[config.mk]
export PLATFORM = ihp-sg13g2
export DESIGN_NAME = game_flow_ctl
export DESIGN_NICKNAME = d
export VERILOG_FILES = /design/src/rtl/game_flow_ctl.sv
export SDC_FILE = /design/constraint.sdc
export NUM_CORES = 1
export LEC_CHECK = 0
export BUFFER_PORTS_ARGS = -buffer_cell sg13g2_buf_2
export CAP_MARGIN = 20
export CORE_ASPECT_RATIO = 0.75
export CORE_MARGIN = 30
export CORE_UTILIZATION = 30
export CTS_CLUSTER_SIZE = 7
export DETAILED_ROUTE_END_ITERATION = 12
export PLACE_DENSITY = 0.56
export RECOVER_POWER = 100
export SLEW_MARGIN = 25
export SYNTH_ARGS = -nofsm -noshare
export SYNTH_HDL_FRONTEND = slang
export SYNTH_SLANG_ARGS = --single-unit
[constraint.sdc]
create_clock -name clk -period 2.3 [get_ports clk]
set_input_delay 0.345 -clock clk [delete_from_list [all_inputs] [get_ports clk]]
set_output_delay 0.345 -clock clk [all_outputs]
set_load 0.02 [all_outputs]
[src/rtl/game_flow_ctl.sv]
// rtl/game_flow_ctl.sv - round sequencer for the flappy-rect game
//
// Owns the frame tick and the round state machine (IDLE, COUNTDOWN, PLAY,
// DYING, OVER), gates the bird position controller, gates flap input,
// counts the score and keeps the best finished-round score.
//
// Optional build macro: PAUSE_EN adds pause_btn and the PAUSED state.
//
// Ports:
//   clk, rst      system clock, asynchronous active-high reset
//   start_btn     start/restart button level (synchronised)
//   flap_btn      flap button level (synchronised)
//   pause_btn     pause button level (synchronised, PAUSE_EN only)
//   bird_ypos     bird top y from the position controller
//   pipe_passed   one-cycle pulse when a pipe is cleared
//   collision     level from the obstacle hit detector
//   tick          one-cycle frame strobe
//   phys_en       enable for the bird position controller (PLAY only)
//   phys_rst      one-cycle pulse returning the bird to its start position
//   flap_pulse    one-cycle flap request (PLAY only)
//   state_o       current state encoding
//   score         current round score (saturating)
//   best_score    highest finished-round score since reset
//   endgame       high while in OVER
module game_flow_ctl #(
  parameter int TICK_CYCLES     = 4_000_000,
  parameter int COUNTDOWN_TICKS = 3,
  parameter int DYING_TICKS     = 2,
  parameter int VER_PIXELS      = 600,
  parameter int BIRD_H          = 20,
  parameter int SCORE_W         = 8
) (
  input  logic               clk,
  input  logic               rst,
  input  logic               start_btn,
  input  logic               flap_btn,
`ifdef PAUSE_EN
  input  logic               pause_btn,
`endif
  input  logic [11:0]        bird_ypos,
  input  logic               pipe_passed,
  input  logic               collision,
  output logic               tick,
  output logic               phys_en,
  output logic               phys_rst,
  output logic               flap_pulse,
  output logic [2:0]         state_o,
  output logic [SCORE_W-1:0] score,
  output logic [SCORE_W-1:0] best_score,
  output logic               endgame
);

  localparam logic [2:0] ST_IDLE      = 3'd0;
  localparam logic [2:0] ST_COUNTDOWN = 3'd1;
  localparam logic [2:0] ST_PLAY      = 3'd2;
  localparam logic [2:0] ST_DYING     = 3'd3;
  localparam logic [2:0] ST_OVER      = 3'd4;
`ifdef PAUSE_EN
  localparam logic [2:0] ST_PAUSED    = 3'd5;
`endif

  localparam int TC_W = (TICK_CYCLES > 1) ? $clog2(TICK_CYCLES) : 1;
  localparam int CD_W = $clog2(COUNTDOWN_TICKS + 1);
  localparam int DC_W = $clog2(DYING_TICKS + 1);

  localparam logic [TC_W-1:0] TC_LAST = TC_W'(TICK_CYCLES - 1);
  localparam logic [CD_W-1:0] CD_INIT = CD_W'(COUNTDOWN_TICKS);
  localparam logic [DC_W-1:0] DC_INIT = DC_W'(DYING_TICKS);
  localparam logic [11:0]     DEATH_Y = 12'(VER_PIXELS - BIRD_H);

  logic [2:0]         state, state_next;
  logic [TC_W-1:0]    tick_cnt, tick_cnt_next;
  logic [CD_W-1:0]    cd, cd_next;
  logic [DC_W-1:0]    dc, dc_next;
  logic               start_prev, flap_prev;
  logic               start_rise, flap_rise;
  logic               death;
  logic               phys_en_next, phys_rst_next, flap_next, endgame_next;
  logic [SCORE_W-1:0] score_next, best_next;
`ifdef PAUSE_EN
  logic               pause_prev, pause_rise;
`endif

  assign start_rise = start_btn & ~start_prev;
  assign flap_rise  = flap_btn & ~flap_prev;
`ifdef PAUSE_EN
  assign pause_rise = pause_btn & ~pause_prev;
`endif
  assign death      = collision | (bird_ypos >= DEATH_Y);

  // tick is registered one cycle ahead so it is high exactly while the
  // counter holds TC_LAST
  assign tick_cnt_next = (tick_cnt == TC_LAST) ? '0 : tick_cnt + TC_W'(1);

  assign state_o = state;

  // State register and registered outputs
  always_ff @(posedge clk or posedge rst) begin
    if (rst) begin
      state      <= ST_IDLE;
      tick_cnt   <= '0;
      tick       <= 1'b0;
      cd         <= '0;
      dc         <= '0;
      start_prev <= 1'b1;
      flap_prev  <= 1'b1;
`ifdef PAUSE_EN
      pause_prev <= 1'b1;
`endif
      phys_en    <= 1'b0;
      phys_rst   <= 1'b0;
      flap_pulse <= 1'b0;
      endgame    <= 1'b0;
      score      <= '0;
      best_score <= '0;
    end else begin
      state      <= state_next;
      tick_cnt   <= tick_cnt_next;
      tick       <= (tick_cnt_next == TC_LAST);
      cd         <= cd_next;
      dc         <= dc_next;
      start_prev <= start_btn;
      flap_prev  <= flap_btn;
`ifdef PAUSE_EN
      pause_prev <= pause_btn;
`endif
      phys_en    <= phys_en_next;
      phys_rst   <= phys_rst_next;
      flap_pulse <= flap_next;
      endgame    <= endgame_next;
      score      <= score_next;
      best_score <= best_next;
    end
  end

  // Next-state logic
  always_comb begin
    state_next = state;
    cd_next    = cd;
    dc_next    = dc;
    case (state)
      ST_IDLE, ST_OVER: begin
        if (start_rise) begin
          state_next = ST_COUNTDOWN;
          cd_next    = CD_INIT;
        end
      end
      ST_COUNTDOWN: begin
        if (tick) begin
          if (cd == CD_W'(1)) state_next = ST_PLAY;
          else                cd_next    = cd - CD_W'(1);
        end
      end
      ST_PLAY: begin
`ifdef PAUSE_EN
        if (pause_rise) begin
          state_next = ST_PAUSED;
        end else
`endif
        if (death) begin
          state_next = ST_DYING;
          dc_next    = DC_INIT;
        end
      end
      ST_DYING: begin
        if (tick) begin
          if (dc == DC_W'(1)) state_next = ST_OVER;
          else                dc_next    = dc - DC_W'(1);
        end
      end
`ifdef PAUSE_EN
      ST_PAUSED: begin
        if (pause_rise)      state_next = ST_PLAY;
        else if (start_rise) state_next = ST_IDLE;
      end
`endif
      default: state_next = ST_IDLE;
    endcase
  end

  // Output / datapath next values, registered alongside the state
  always_comb begin
    phys_en_next  = (state_next == ST_PLAY);
    endgame_next  = (state_next == ST_OVER);
    phys_rst_next = ((state == ST_IDLE) || (state == ST_OVER)) && start_rise;
    flap_next     = (state == ST_PLAY) && flap_rise;

    // A pipe cleared in the same cycle as death still counts
    score_next = score;
    if (phys_rst_next)
      score_next = '0;
    else if ((state == ST_PLAY) && pipe_passed && (score != {SCORE_W{1'b1}}))
      score_next = score + SCORE_W'(1);

    best_next = best_score;
    if ((state_next == ST_OVER) && (state != ST_OVER) && (score_next > best_score))
      best_next = score_next;
  end

endmodule

# ---- Yosys cells after proc, flatten, opt, wreduce, memory -nomap -nowiden
# Index checks and enable logic that the tools add are counted.
# W data, S select, Z words.
dict set report classes {
  add_sub_neg 4
  order_cmp 2
  n_eq_ne 18
  muxes 18
  n_bitwise 5
  reduce_logical 13
}
# operator n
set op_table {}
lappend op_table {{$eq A22 B22 Y1 const B} 2}
lappend op_table {{$add A22 B1 Y22 const B} 1}
lappend op_table {{$mux W22} 1}
lappend op_table {{$mux W3} 6}
lappend op_table {{$mux W8} 2}
lappend op_table {{$ge A12 B10 Y1 const B} 1}
lappend op_table {{$mux W2} 6}
lappend op_table {{$ne A2 B2 Y1 const B} 6}
lappend op_table {{$pmux W3 S4} 1}
lappend op_table {{$eq A3 B2 Y1 const B} 3}
lappend op_table {{$add A8 B1 Y8 const B} 1}
lappend op_table {{$gt A8 B8 Y1} 1}
lappend op_table {{$ne A8 B8 Y1 const B} 1}
lappend op_table {{$pmux W2 S2} 2}
lappend op_table {{$reduce_and A4 Y1} 2}
lappend op_table {{$eq A3 B3 Y1 const B} 2}
lappend op_table {{$logic_and A1 B1 Y1} 6}
lappend op_table {{$eq A2 B1 Y1 const B} 2}
lappend op_table {{$reduce_bool A2 Y1} 2}
lappend op_table {{$sub A2 B1 Y2 const B} 2}
lappend op_table {{$eq A3 B1 Y1 const B} 1}
lappend op_table {{$logic_not A3 Y1} 1}
lappend op_table {{$ne A3 B3 Y1 const B} 1}
lappend op_table {{$and A1 B1 Y1} 2}
lappend op_table {{other kinds (4)} 5}
dict set report totals {
  regBits 52
  input_bits 18
  output_inout_bits 24
}

# ---- Longest topological paths before layout
# Gate-level depths: netlist of the first run.
dict set report logic_depth {
  word_depth 7
  ltp_mapped 12
  mapped_depth_nobuf 11
}

# ---- Worst setup path after synthesis of the first run
# Ideal clock, no wire load.
dict set report synth_timing {
  path_type {input to register}
  start {input pipe_passed}
  end {register best_score[5]}
  setup_ns 0.123
  t_arrival_ns 1.734
  slack_ns 0.443
  path_stages 11
  path_cell_list {nand3b_1 > or2_1 > nor2_1 > mux2_1 > a221oi_1 > a221oi_1 > o21ai_1 > a22oi_1 > o21ai_1 > buf_4 > mux2_1}
}
dict set report synth_via {
  elab_chain_len 6
}
# item line
set synth_lines {}
lappend synth_lines {{start: declaration} 41} ;# input logic pipe_passed,
lappend synth_lines {{$logic_and A1 B1 Y1 * (2 in a row)} 192} ;# else if ((state == ST_PLAY) && pipe_passed && (score != {SCORE_W{1'b1}}))
lappend synth_lines {{$mux W8 *} 192}
lappend synth_lines {{$mux W8 *} 190} ;# if (phys_rst_next)
lappend synth_lines {{$gt A8 B8 Y1} 196} ;# if ((state_next == ST_OVER) && (state != ST_OVER) && (score_next > best_score))
lappend synth_lines {{$logic_and A1 B1 Y1} 196}
lappend synth_lines {{end signal: assignment} 132} ;# best_score <= best_next;
lappend synth_lines {{end: declaration} 49} ;# output logic [SCORE_W-1:0] best_score,
# Mark *: on every way between the ends. The rest lies on a longest branch, timed or not.
# A chain may end at the register's enable or synchronous reset.

# ---- Worst setup path in the final report of the first run
dict set report layout_timing {
  start {register state[0] (netlist: state_o[0])}
  end {register best_score[0]}
}
dict set report layout_via {
  elab_chain_len 7
  word_cells_on_any_way 24
}
# item line
set layout_lines {}
lappend layout_lines {{start: declaration} 71} ;# logic [2:0] state, state_next;
lappend layout_lines {{start signal: assignment} 117} ;# state <= state_next;
lappend layout_lines {{$eq A3 B2 Y1} {141, 192}}
lappend layout_lines {{$logic_and A1 B1 Y1 (2 in a row)} 192}
lappend layout_lines {{$mux W8} 192}
lappend layout_lines {{$mux W8} 190}
lappend layout_lines {{$gt A8 B8 Y1} 196}
lappend layout_lines {{$logic_and A1 B1 Y1} 196}
# Several ways; a longest one is shown, not always the timed one.

==> results of run 1 <==
==> sequential cells by signal, indices dropped and copies added, names as in the netlist <==
register and count:
phys_en 1, dc 2, tick 1, endgame 1, state_o 2, flap_pulse 1
tick_cnt 22, cd 2, flap_prev 1, score 8, best_score 8, phys_rst 1
start_prev 1
==> cell usage after synthesis, types with 7 or more instances <==
library cell / n
dfrbpq_1: 51
nor2_1: 34
inv_1: 22
nand2_1: 22
xnor2_1: 21
nand3_1: 18
a21oi_1: 17
o21ai_1: 16
nor2b_1: 10
mux2_1: 9
nand4_1: 9
and2_1: 8
nor3_1: 8
xor2_1: 7
==> layout by cell type, fill, tap and decap left out, types with 10 or more instances in the layout <==
cell | Yosys | routed
dfrbpq_1 | 51 | 51
buf_1 | 3 | 38
nor2_1 | 34 | 34
inv_1 | 22 | 27
nand2_1 | 22 | 22
xnor2_1 | 21 | 21
nand3_1 | 18 | 18
a21oi_1 | 17 | 17
o21ai_1 | 16 | 16
buf_2 | 0 | 14
nor2b_1 | 10 | 10
nor3_1 | 8 | 10
==> worst paths after layout <==
path | from | endpoint
min in group asynchronous | rst | score[6]$_DFF_PP0_
max in group asynchronous | rst | start_prev$_DFF_PP1_
hold reg to reg | flap_prev$_DFF_PP1_ | flap_pulse$_DFF_PP0_
hold / removal | flap_prev$_DFF_PP1_ | flap_pulse$_DFF_PP0_
setup reg to reg | state_o[0]$_DFF_PP0_ | best_score[0]$_DFFE_PP0P_
setup / recovery | state_o[0]$_DFF_PP0_ | best_score[0]$_DFFE_PP0P_
==> cell type report <==
class,count,area (um^2)
multi-input combinational,215,2200
inverter,22,120
clock inverter,5,27.2
timing repair buffer,53,417
clock buffer,9,212
fill,1050,10600
sequential,51,2500
==> power breakdown <==
part	internal (uW)	switching, uW
Clock	295	228
Combinational	39.1	59.6
Sequential	1210	12.9
==> layer usage <==
metal | global-route usage [%] | part of all wire [%]
Metal5 | 0 | 0.069
Metal2 | 7.41 | 46
Metal4 | 0 | 1.2
Metal3 | 6.32 | 52
==> kinds of logic (layout without fill, tap and decap cells) <==
kind of cell | after synthesis | count (layout) | share of synthesized area [%]
AOI/OAI and AO/OA | 44 | 44 | 9.09
xor gates and xnor gates | 28 | 28 | 8.35
DFF | 51 | 51 | 51.3
buffers and inverters | 26 | 89 | 3.21
muxes | 9 | 9 | 3.35
and+or+nand+nor | 134 | 134 | 24.7
==> worst max-delay path, cell delays in order (launching register included) <==
cell and delay, ns:
dfrbpq_1 0.23, nand3b_1 0.21, nor3_1 0.35, nand2_2 0.17, mux2_1 0.16, a221oi_1 0.09
or4_1 0.23, nand2b_1 0.05, a22oi_1 0.06, o21ai_1 0.11, buf_4 0.14, mux2_1 0.16
==> through the flow <==
| step | area (um^2) | hold slack [ns] | setup WS [ns] | std cells |
|---|---|---|---|---|
| after global routing | 5470 | 0.272 | 0.0506 | 355 |
| after detailed placement | 5300 | 0.251 | 0.122 | 341 |
| final | 5470 | 0.257 | 0.219 | 355 |
| after CTS | 5540 | 0.261 | 0.245 | 355 |
| after global placement | 5300 | 0.251 | 0.144 | 341 |
| after floorplan | 4870 | 0.243 | 0.443 | 292 |
==> results.md, run 1 <==
* Outcome: complete, no violations
* Top-area cell type share of the netlist area at 51.3%
* Initial DRC Count at 76
* DR vias at 2176
* Root Buffer: buf_8
* Max Clock Skew at 0.00485 ns
* Max H-tree Level at 3
* DRC Markers at 0
* Final Max Slew Viols at 0
* Total chip power at 1840 uW
* Final Setup Violations at 0
* Worst Hold Class: reg -> reg
* Post-CTS sizing at 0
* Pwr per Cell Area at 337 nW/um^2
* Chip Width at 207 um
* Biggest area consumer among synthesized cells: dfrbpq_1
* WL Metal3 at 4.58 mm
* Max-fanout violation count at 0
* Share of post-route cells with drive strength above 1 at 7.32%
* Largest net degree at the start of global routing at 9
* Die Footprint at 35300 um^2
* Initial Util at 30.3%
* # hold bufs at CTS at 0
* Clock sink total at 51
* Antenna diodes at 0
* First-pass GRT wire length at 13.6 mm
* IR drop worst, VDD at 5.09 mV
* Setup repair bufs after CTS at 0
* Vias in the first global route at 2219
* Synth unique cells at 30
* Max Cap Viol at 0
* Synthesized area at 4870 um^2
* Worst-path maximum fanout at 7
* DRT Metal2 WL at 4.04 mm
* RSZ-0062 raised after global routing: no
* ANT nets after route at 0
* Max Buffers Root-to-Sink at 2
* DP HPWL at 6.88 mm
* CP startpoint kind: flop
* Num tapcells at 0
* Die Y at 170 um
* Global Route Usage Sum at 3.41%
* Core Util, Final at 34.1%
* Routed vias/inst at 6.13
* Top FF cell, synth: dfrbpq_1
* Wire length on Metal4 at 107 um
* Avg Synthesized Cell Area at 16.7 um^2
* CTS Buf Count at 9
* Critical Path RT at 2.36 ns
* Worst-case reg-to-reg path depth at 11
* Critical Path AT at 2.14 ns
* CORE AREA at 16000 um^2
* Crit end category: flop
* Kind of critical path: reg -> reg
* Area delta synth->final at 12.4%
* Global placement routability congestion at 0.540
* Leak at 0.683 uW
* Fmax at 0.480 GHz
* Drt pass-1 iters at 5
* Number of core rows at 29
* Yosys reg bits at 51
* Post-route setup TNS at 0 ns
* Clock latency on the worst-skew pair at 0.18 ns
* Hold-critical path depth at 2
* Global route overflow at 0
* IO Port Bufs at 39
* Clock period minus worst slack at 2.08 ns
* Synth Instances at 292
* Initial antenna violation count at 0
* Ports at 42
* Final #Nets at 370
* Yosys warns at 1
* CTS tree: built
* Routed len/inst at 24.6 um
* Hold Vio Cnt, Final at 0
* Worst-Margin Slew at 0.355 ns
* Top cells by area, synth: dfrbpq_1, xnor2_1, nor2_1, mux2_1, nand3_1
* Worst-path clk slew at 0.03 ns
* Worst reg2reg setup slack at 0.22 ns
* Mapped Nets at 310
* DRT Wirelength at 8.74 mm
* Seq/Total Area, Yosys at 51.3%
* Slew HR at 85.8%
* Fin crit share at 90.5%
Power figures use the tool's default switching activity.
==> run 2, diff against run 1 <==
- clock period: 2.3 -> 2.44 ns (I/O delays scaled with it)
==> results.md, run 2 (synthesis gave the netlist of run 1 again) <==
* Outcome: complete, no violations
* Clock latency on the worst-skew pair at 0.17 ns
* Initial Util at 30.3%
* Num tapcells at 0
* Die Footprint at 35300 um^2
* Max-fanout violation count at 0
* Number of core rows at 29
* Max H-tree Level at 3
* Commonest non-fill, non-tap cells in the layout: dfrbpq_1, buf_1, nor2_1, inv_1, nand2_1
* Initial antenna violation count at 0
* Final Max Slew Viols at 0
* Clock sink total at 51
* # hold bufs at CTS at 0
* Final #Nets at 367
* RSZ-0062 raised after global routing: no
* IR drop worst, VDD at 3.02 mV
* Kind of critical path: reg -> reg
* Critical Path AT at 2.17 ns
* Post-CTS sizing at 0
* Ports at 42
* Worst-Margin Slew at 0.378 ns
* Max Buffers Root-to-Sink at 2
* DRC Markers at 0
* Largest net degree at the start of global routing at 9
* Worst-path maximum fanout at 7
* Antenna diodes at 0
* Global placement routability congestion at 0.537
* Leak at 0.679 uW
* Final Setup Violations at 0
* CORE AREA at 16000 um^2
* Hold WS at 0.258 ns
* Post-route setup TNS at 0 ns
* IO Port Bufs at 39
* First-pass GRT wire length at 14.0 mm
* Pwr per Cell Area at 317 nW/um^2
* Fmax at 0.473 GHz
* CP startpoint kind: flop
* Routed vias/inst at 6.20
* Max reg flops at 22
* Hold Vio Cnt, Final at 0
* Drt pass-1 iters at 4
* Vias in the first global route at 2249
* DR vias at 2183
* Share of post-route cells with drive strength above 1 at 7.39%
* Biggest regs: tick_cnt (22), best_score (8), score (8)
* Global route overflow at 0
* Top register by number of flip-flops: tick_cnt
* Initial DRC Count at 77
* CTS Buf Count at 9
* Crit end category: flop
* Critical Path RT at 2.50 ns
* Worst Hold Class: reg -> reg
* Global Route Usage Sum at 3.45%
* Area delta synth->final at 11.9%
* Root Buffer: buf_8
* DP HPWL at 6.84 mm
* Fin crit share at 86.6%
* Max Cap Viol at 0
* Setup repair bufs after CTS at 0
* Worst-path clk slew at 0.03 ns
* DRT Wirelength at 8.63 mm
* Chip Width at 207 um
* Die Y at 170 um
* Routed len/inst at 24.5 um
* ANT nets after route at 0
* Most common cell after layout, fill and taps aside: dfrbpq_1
* CTS tree: built
* Slew HR at 84.9%
* Max Clock Skew at 0.00245 ns
* Clock period minus worst slack at 2.11 ns
==> run 2: changes by cell type in the layout (fill, tap and decap cells not counted), sizes merged <==
cell  previous run  this run
buf             62        59
==> run 2: worst paths after layout <==
check / to / from / slack [ns] / cells after the start
worst min register to register: flap_pulse$_DFF_PP0_ / flap_prev$_DFF_PP1_ / 0.26 / 2
worst max-delay path: best_score[5]$_DFFE_PP0P_ / state_o[0]$_DFF_PP0_ / 0.33 / 11
min in group asynchronous: score[6]$_DFF_PP0_ / rst / 0.48 / 2
max in group asynchronous: score[3]$_DFF_PP0_ / rst / 1.15 / 5
worst min-delay path: flap_pulse$_DFF_PP0_ / flap_prev$_DFF_PP1_ / 0.26 / 2
worst max register to register: best_score[5]$_DFFE_PP0P_ / state_o[0]$_DFF_PP0_ / 0.33 / 11
==> run 2: final cells by class <==
type | count | area [um^2]
timing repair buffer | 50 | 390
fill | 1062 | 10600
inverter | 22 | 120
clock inverter | 5 | 27.2
multi-input combinational | 215 | 2200
clock buffer | 9 | 212
sequential | 51 | 2500
==> run 2: stage by stage <==
step	cell area, um^2	utilization (%)	total power, uW	std cells	worst slack (ns)
2_1_floorplan	4870	-	1220	292	0.562
3_3_place_gp	5270	32.8	1260	338	0.236
3_5_place_dp	5270	32.8	1260	338	0.233
4_1_cts	5510	34.3	1740	352	0.377
5_1_grt	5450	33.9	1780	352	0.120
6_report	5450	33.9	1730	352	0.328
==> run 2: routing by layer <==
metal	vias up	wire (um)	global-route usage [%]
Metal1	1167	-	-
Metal2	998	4150	7.60
Metal3	16	4400	6.29
Metal4	2	75	0
Metal5	-	6	0
==> run 2: worst max-delay path, cell delays in order (launching register included) <==
cell,delay (ns)
dfrbpq_1,0.22
nand3b_1,0.20
nor3_1,0.37
nand2_2,0.17
mux2_1,0.17
a221oi_1,0.09
or4_1,0.23
nand2b_1,0.05
a22oi_1,0.06
o21ai_1,0.10
buf_2,0.16
mux2_1,0.18
==> run 2: power breakdown <==
group          switching, uW  internal, uW
Sequential              13.4          1140
Clock                    201           277
Combinational           55.9          36.4
==> run 3, diff against run 2 <==
==> constraint.sdc (replaced) <==
create_clock -name clk -period 2.44 [get_ports clk]
set_input_delay 0.488 -clock clk [delete_from_list [all_inputs] [get_ports clk]]
set_output_delay 0.488 -clock clk [all_outputs]
set_load 0.02 [all_outputs]
==> results.md, run 3 (synthesis gave the netlist of run 1 again) <==
* Clock latency on the worst-skew pair at 0.18 ns
* Commonest non-fill, non-tap cells in the layout: dfrbpq_1, buf_1, nor2_1, inv_1, nand2_1
* Multi-input logic area at 2210 um^2
* Fin crit share at 87.8%
* Cells along the critical path: buf_1 > nand3b_1 > or2_1 > nor2_1 > mux2_1 > a221oi_1 > a221oi_1 > o21ai_1 > a22oi_1 > o21ai_1 > buf_4 > mux2_1
* Die Footprint at 35300 um^2
* Max Buffers Root-to-Sink at 2
* Slowest CP cell: mux2_1
* Post-route setup TNS at 0 ns
* WL Metal3 at 4.55 mm
* Biggest regs: tick_cnt (22), best_score (8), score (8)
* Global placement routability congestion at 0.544
* Non-filler cells, final at 355
* Worst Hold Class: reg -> reg
* Die Y at 170 um
* Worst-Margin Slew at 0.300 ns
* CORE AREA at 16000 um^2
* Clock period minus worst slack at 2.14 ns
* Num tapcells at 0
* Slew HR at 88.0%
* Critical Path AT at 2.20 ns
* Initial DRC Count at 85
* Initial antenna violation count at 0
* RSZ-0062 raised after global routing: no
* Wire length on Metal4 at 61 um
* Root Buffer: buf_8
* Antenna diodes at 0
* Post-CTS sizing at 0
* Pwr per Cell Area at 317 nW/um^2
* Area delta synth->final at 12.6%
* DRT Metal2 WL at 4.17 mm
* Crit end category: flop
* Final Setup Violations at 0
* CP startpoint kind: input port
* Fmax at 0.467 GHz
* CP max stage delay at 0.20 ns
* Drt pass-1 iters at 4
* Final Max Slew Viols at 0
* Share of post-route cells with drive strength above 1 at 7.32%
* Vias in the first global route at 2277
* Top register by number of flip-flops: tick_cnt
* Max H-tree Level at 3
* Global route overflow at 0
* Initial Util at 30.3%
* ANT nets after route at 0
* Worst-path maximum fanout at 6
* Global Route Usage Sum at 3.45%
* Max Cap Viol at 0
* Number of core rows at 29
* Routed len/inst at 24.7 um
* DRT Wirelength at 8.78 mm
* Outcome: complete, no violations
* Seq. cell area at 2500 um^2
* First-pass GRT wire length at 14.0 mm
* Final #Nets at 370
* Max Clock Skew at 0.00370 ns
* Chip Width at 207 um
* Worst-path clk slew at 0.03 ns
* Critical Path RT at 2.50 ns
* Routed vias/inst at 6.11
* Max reg flops at 22
* Leak at 0.678 uW
* CTS Buf Count at 9
* IO Port Bufs at 39
* Ports at 42
* CTS tree: built
* Hold Vio Cnt, Final at 0
* # hold bufs at CTS at 0
* Largest net degree at the start of global routing at 9
* IR drop worst, VDD at 3.28 mV
* Max-fanout violation count at 0
* DRC Markers at 0
* Setup repair bufs after CTS at 0
* DP HPWL at 6.97 mm
* Kind of critical path: in -> reg
* Most common cell after layout, fill and taps aside: dfrbpq_1
* Clock sink total at 51
* DR vias at 2168
* Number of fill cells at 1063
* Placed Instances at 341
[run 3: cell count changes in the layout (fill, tap and decap cells not counted), sizes merged]
cell | before | now
buf | 59 | 62
[run 3: power by group]
group	switching, uW	internal [uW]	total [uW]
sequential	12.5	1140	1150
clock	211	278	490
combinational	56.1	36.9	93.1
total	280	1450	1730
[run 3: critical path: cells and delay by family]
kind / cells / cell delay, ns
muxes: 2 / 0.36
buffers and inverters: 2 / 0.22
AOI/OAI and AO/OA: 5 / 0.60
and+or+nand+nor: 3 / 0.53
[run 3: path summary, 6_finish.rpt]
path / start / end / slack [ns] / cells after the start
max: pipe_passed / best_score[0]$_DFFE_PP0P_ / 0.30 / 12
min in group asynchronous: rst / tick_cnt[5]$_DFF_PP0_ / 0.59 / 2
min: flap_prev$_DFF_PP1_ / flap_pulse$_DFF_PP0_ / 0.26 / 2
max reg2reg: score[5]$_DFF_PP0_ / best_score[0]$_DFFE_PP0P_ / 0.36 / 11
max in group asynchronous: rst / best_score[1]$_DFFE_PP0P_ / 1.07 / 5
min reg2reg: flap_prev$_DFF_PP1_ / flap_pulse$_DFF_PP0_ / 0.26 / 2
[run 3: per-stage QoR]
step | worst slack [ns] | power, uW | instance area [um^2] | utilization, % | hold WS (ns)
floorplan | 0.440 | 1220 | 4870 | - | 0.243
global placement | 0.140 | 1260 | 5300 | 33.0 | 0.249
detailed placement | 0.149 | 1260 | 5300 | 33.0 | 0.249
CTS | 0.334 | 1760 | 5540 | 34.5 | 0.258
global route | 0.155 | 1790 | 5480 | 34.1 | 0.265
finish | 0.298 | 1730 | 5480 | 34.1 | 0.255
[run 3: cell type report]
cell class / instances / share of cell area, %
clock buffers: 9 / 3.87
clock inverters: 5 / 0.497
inverters: 22 / 2.19
multi-input cells: 215 / 40.3
flip-flops and latches: 51 / 45.6
repair buffers: 53 / 7.58
[run 3: routing by layer]
| layer | vias to the layer above | track usage, % | part of all wire [%] |
|---|---|---|---|
| Metal1 | 1167 | - | - |
| Metal2 | 983 | 7.54 | 47 |
| Metal3 | 18 | 6.36 | 52 |
| Metal4 | 0 | 0 | 0.69 |
| Metal5 | - | 0 | 0 |
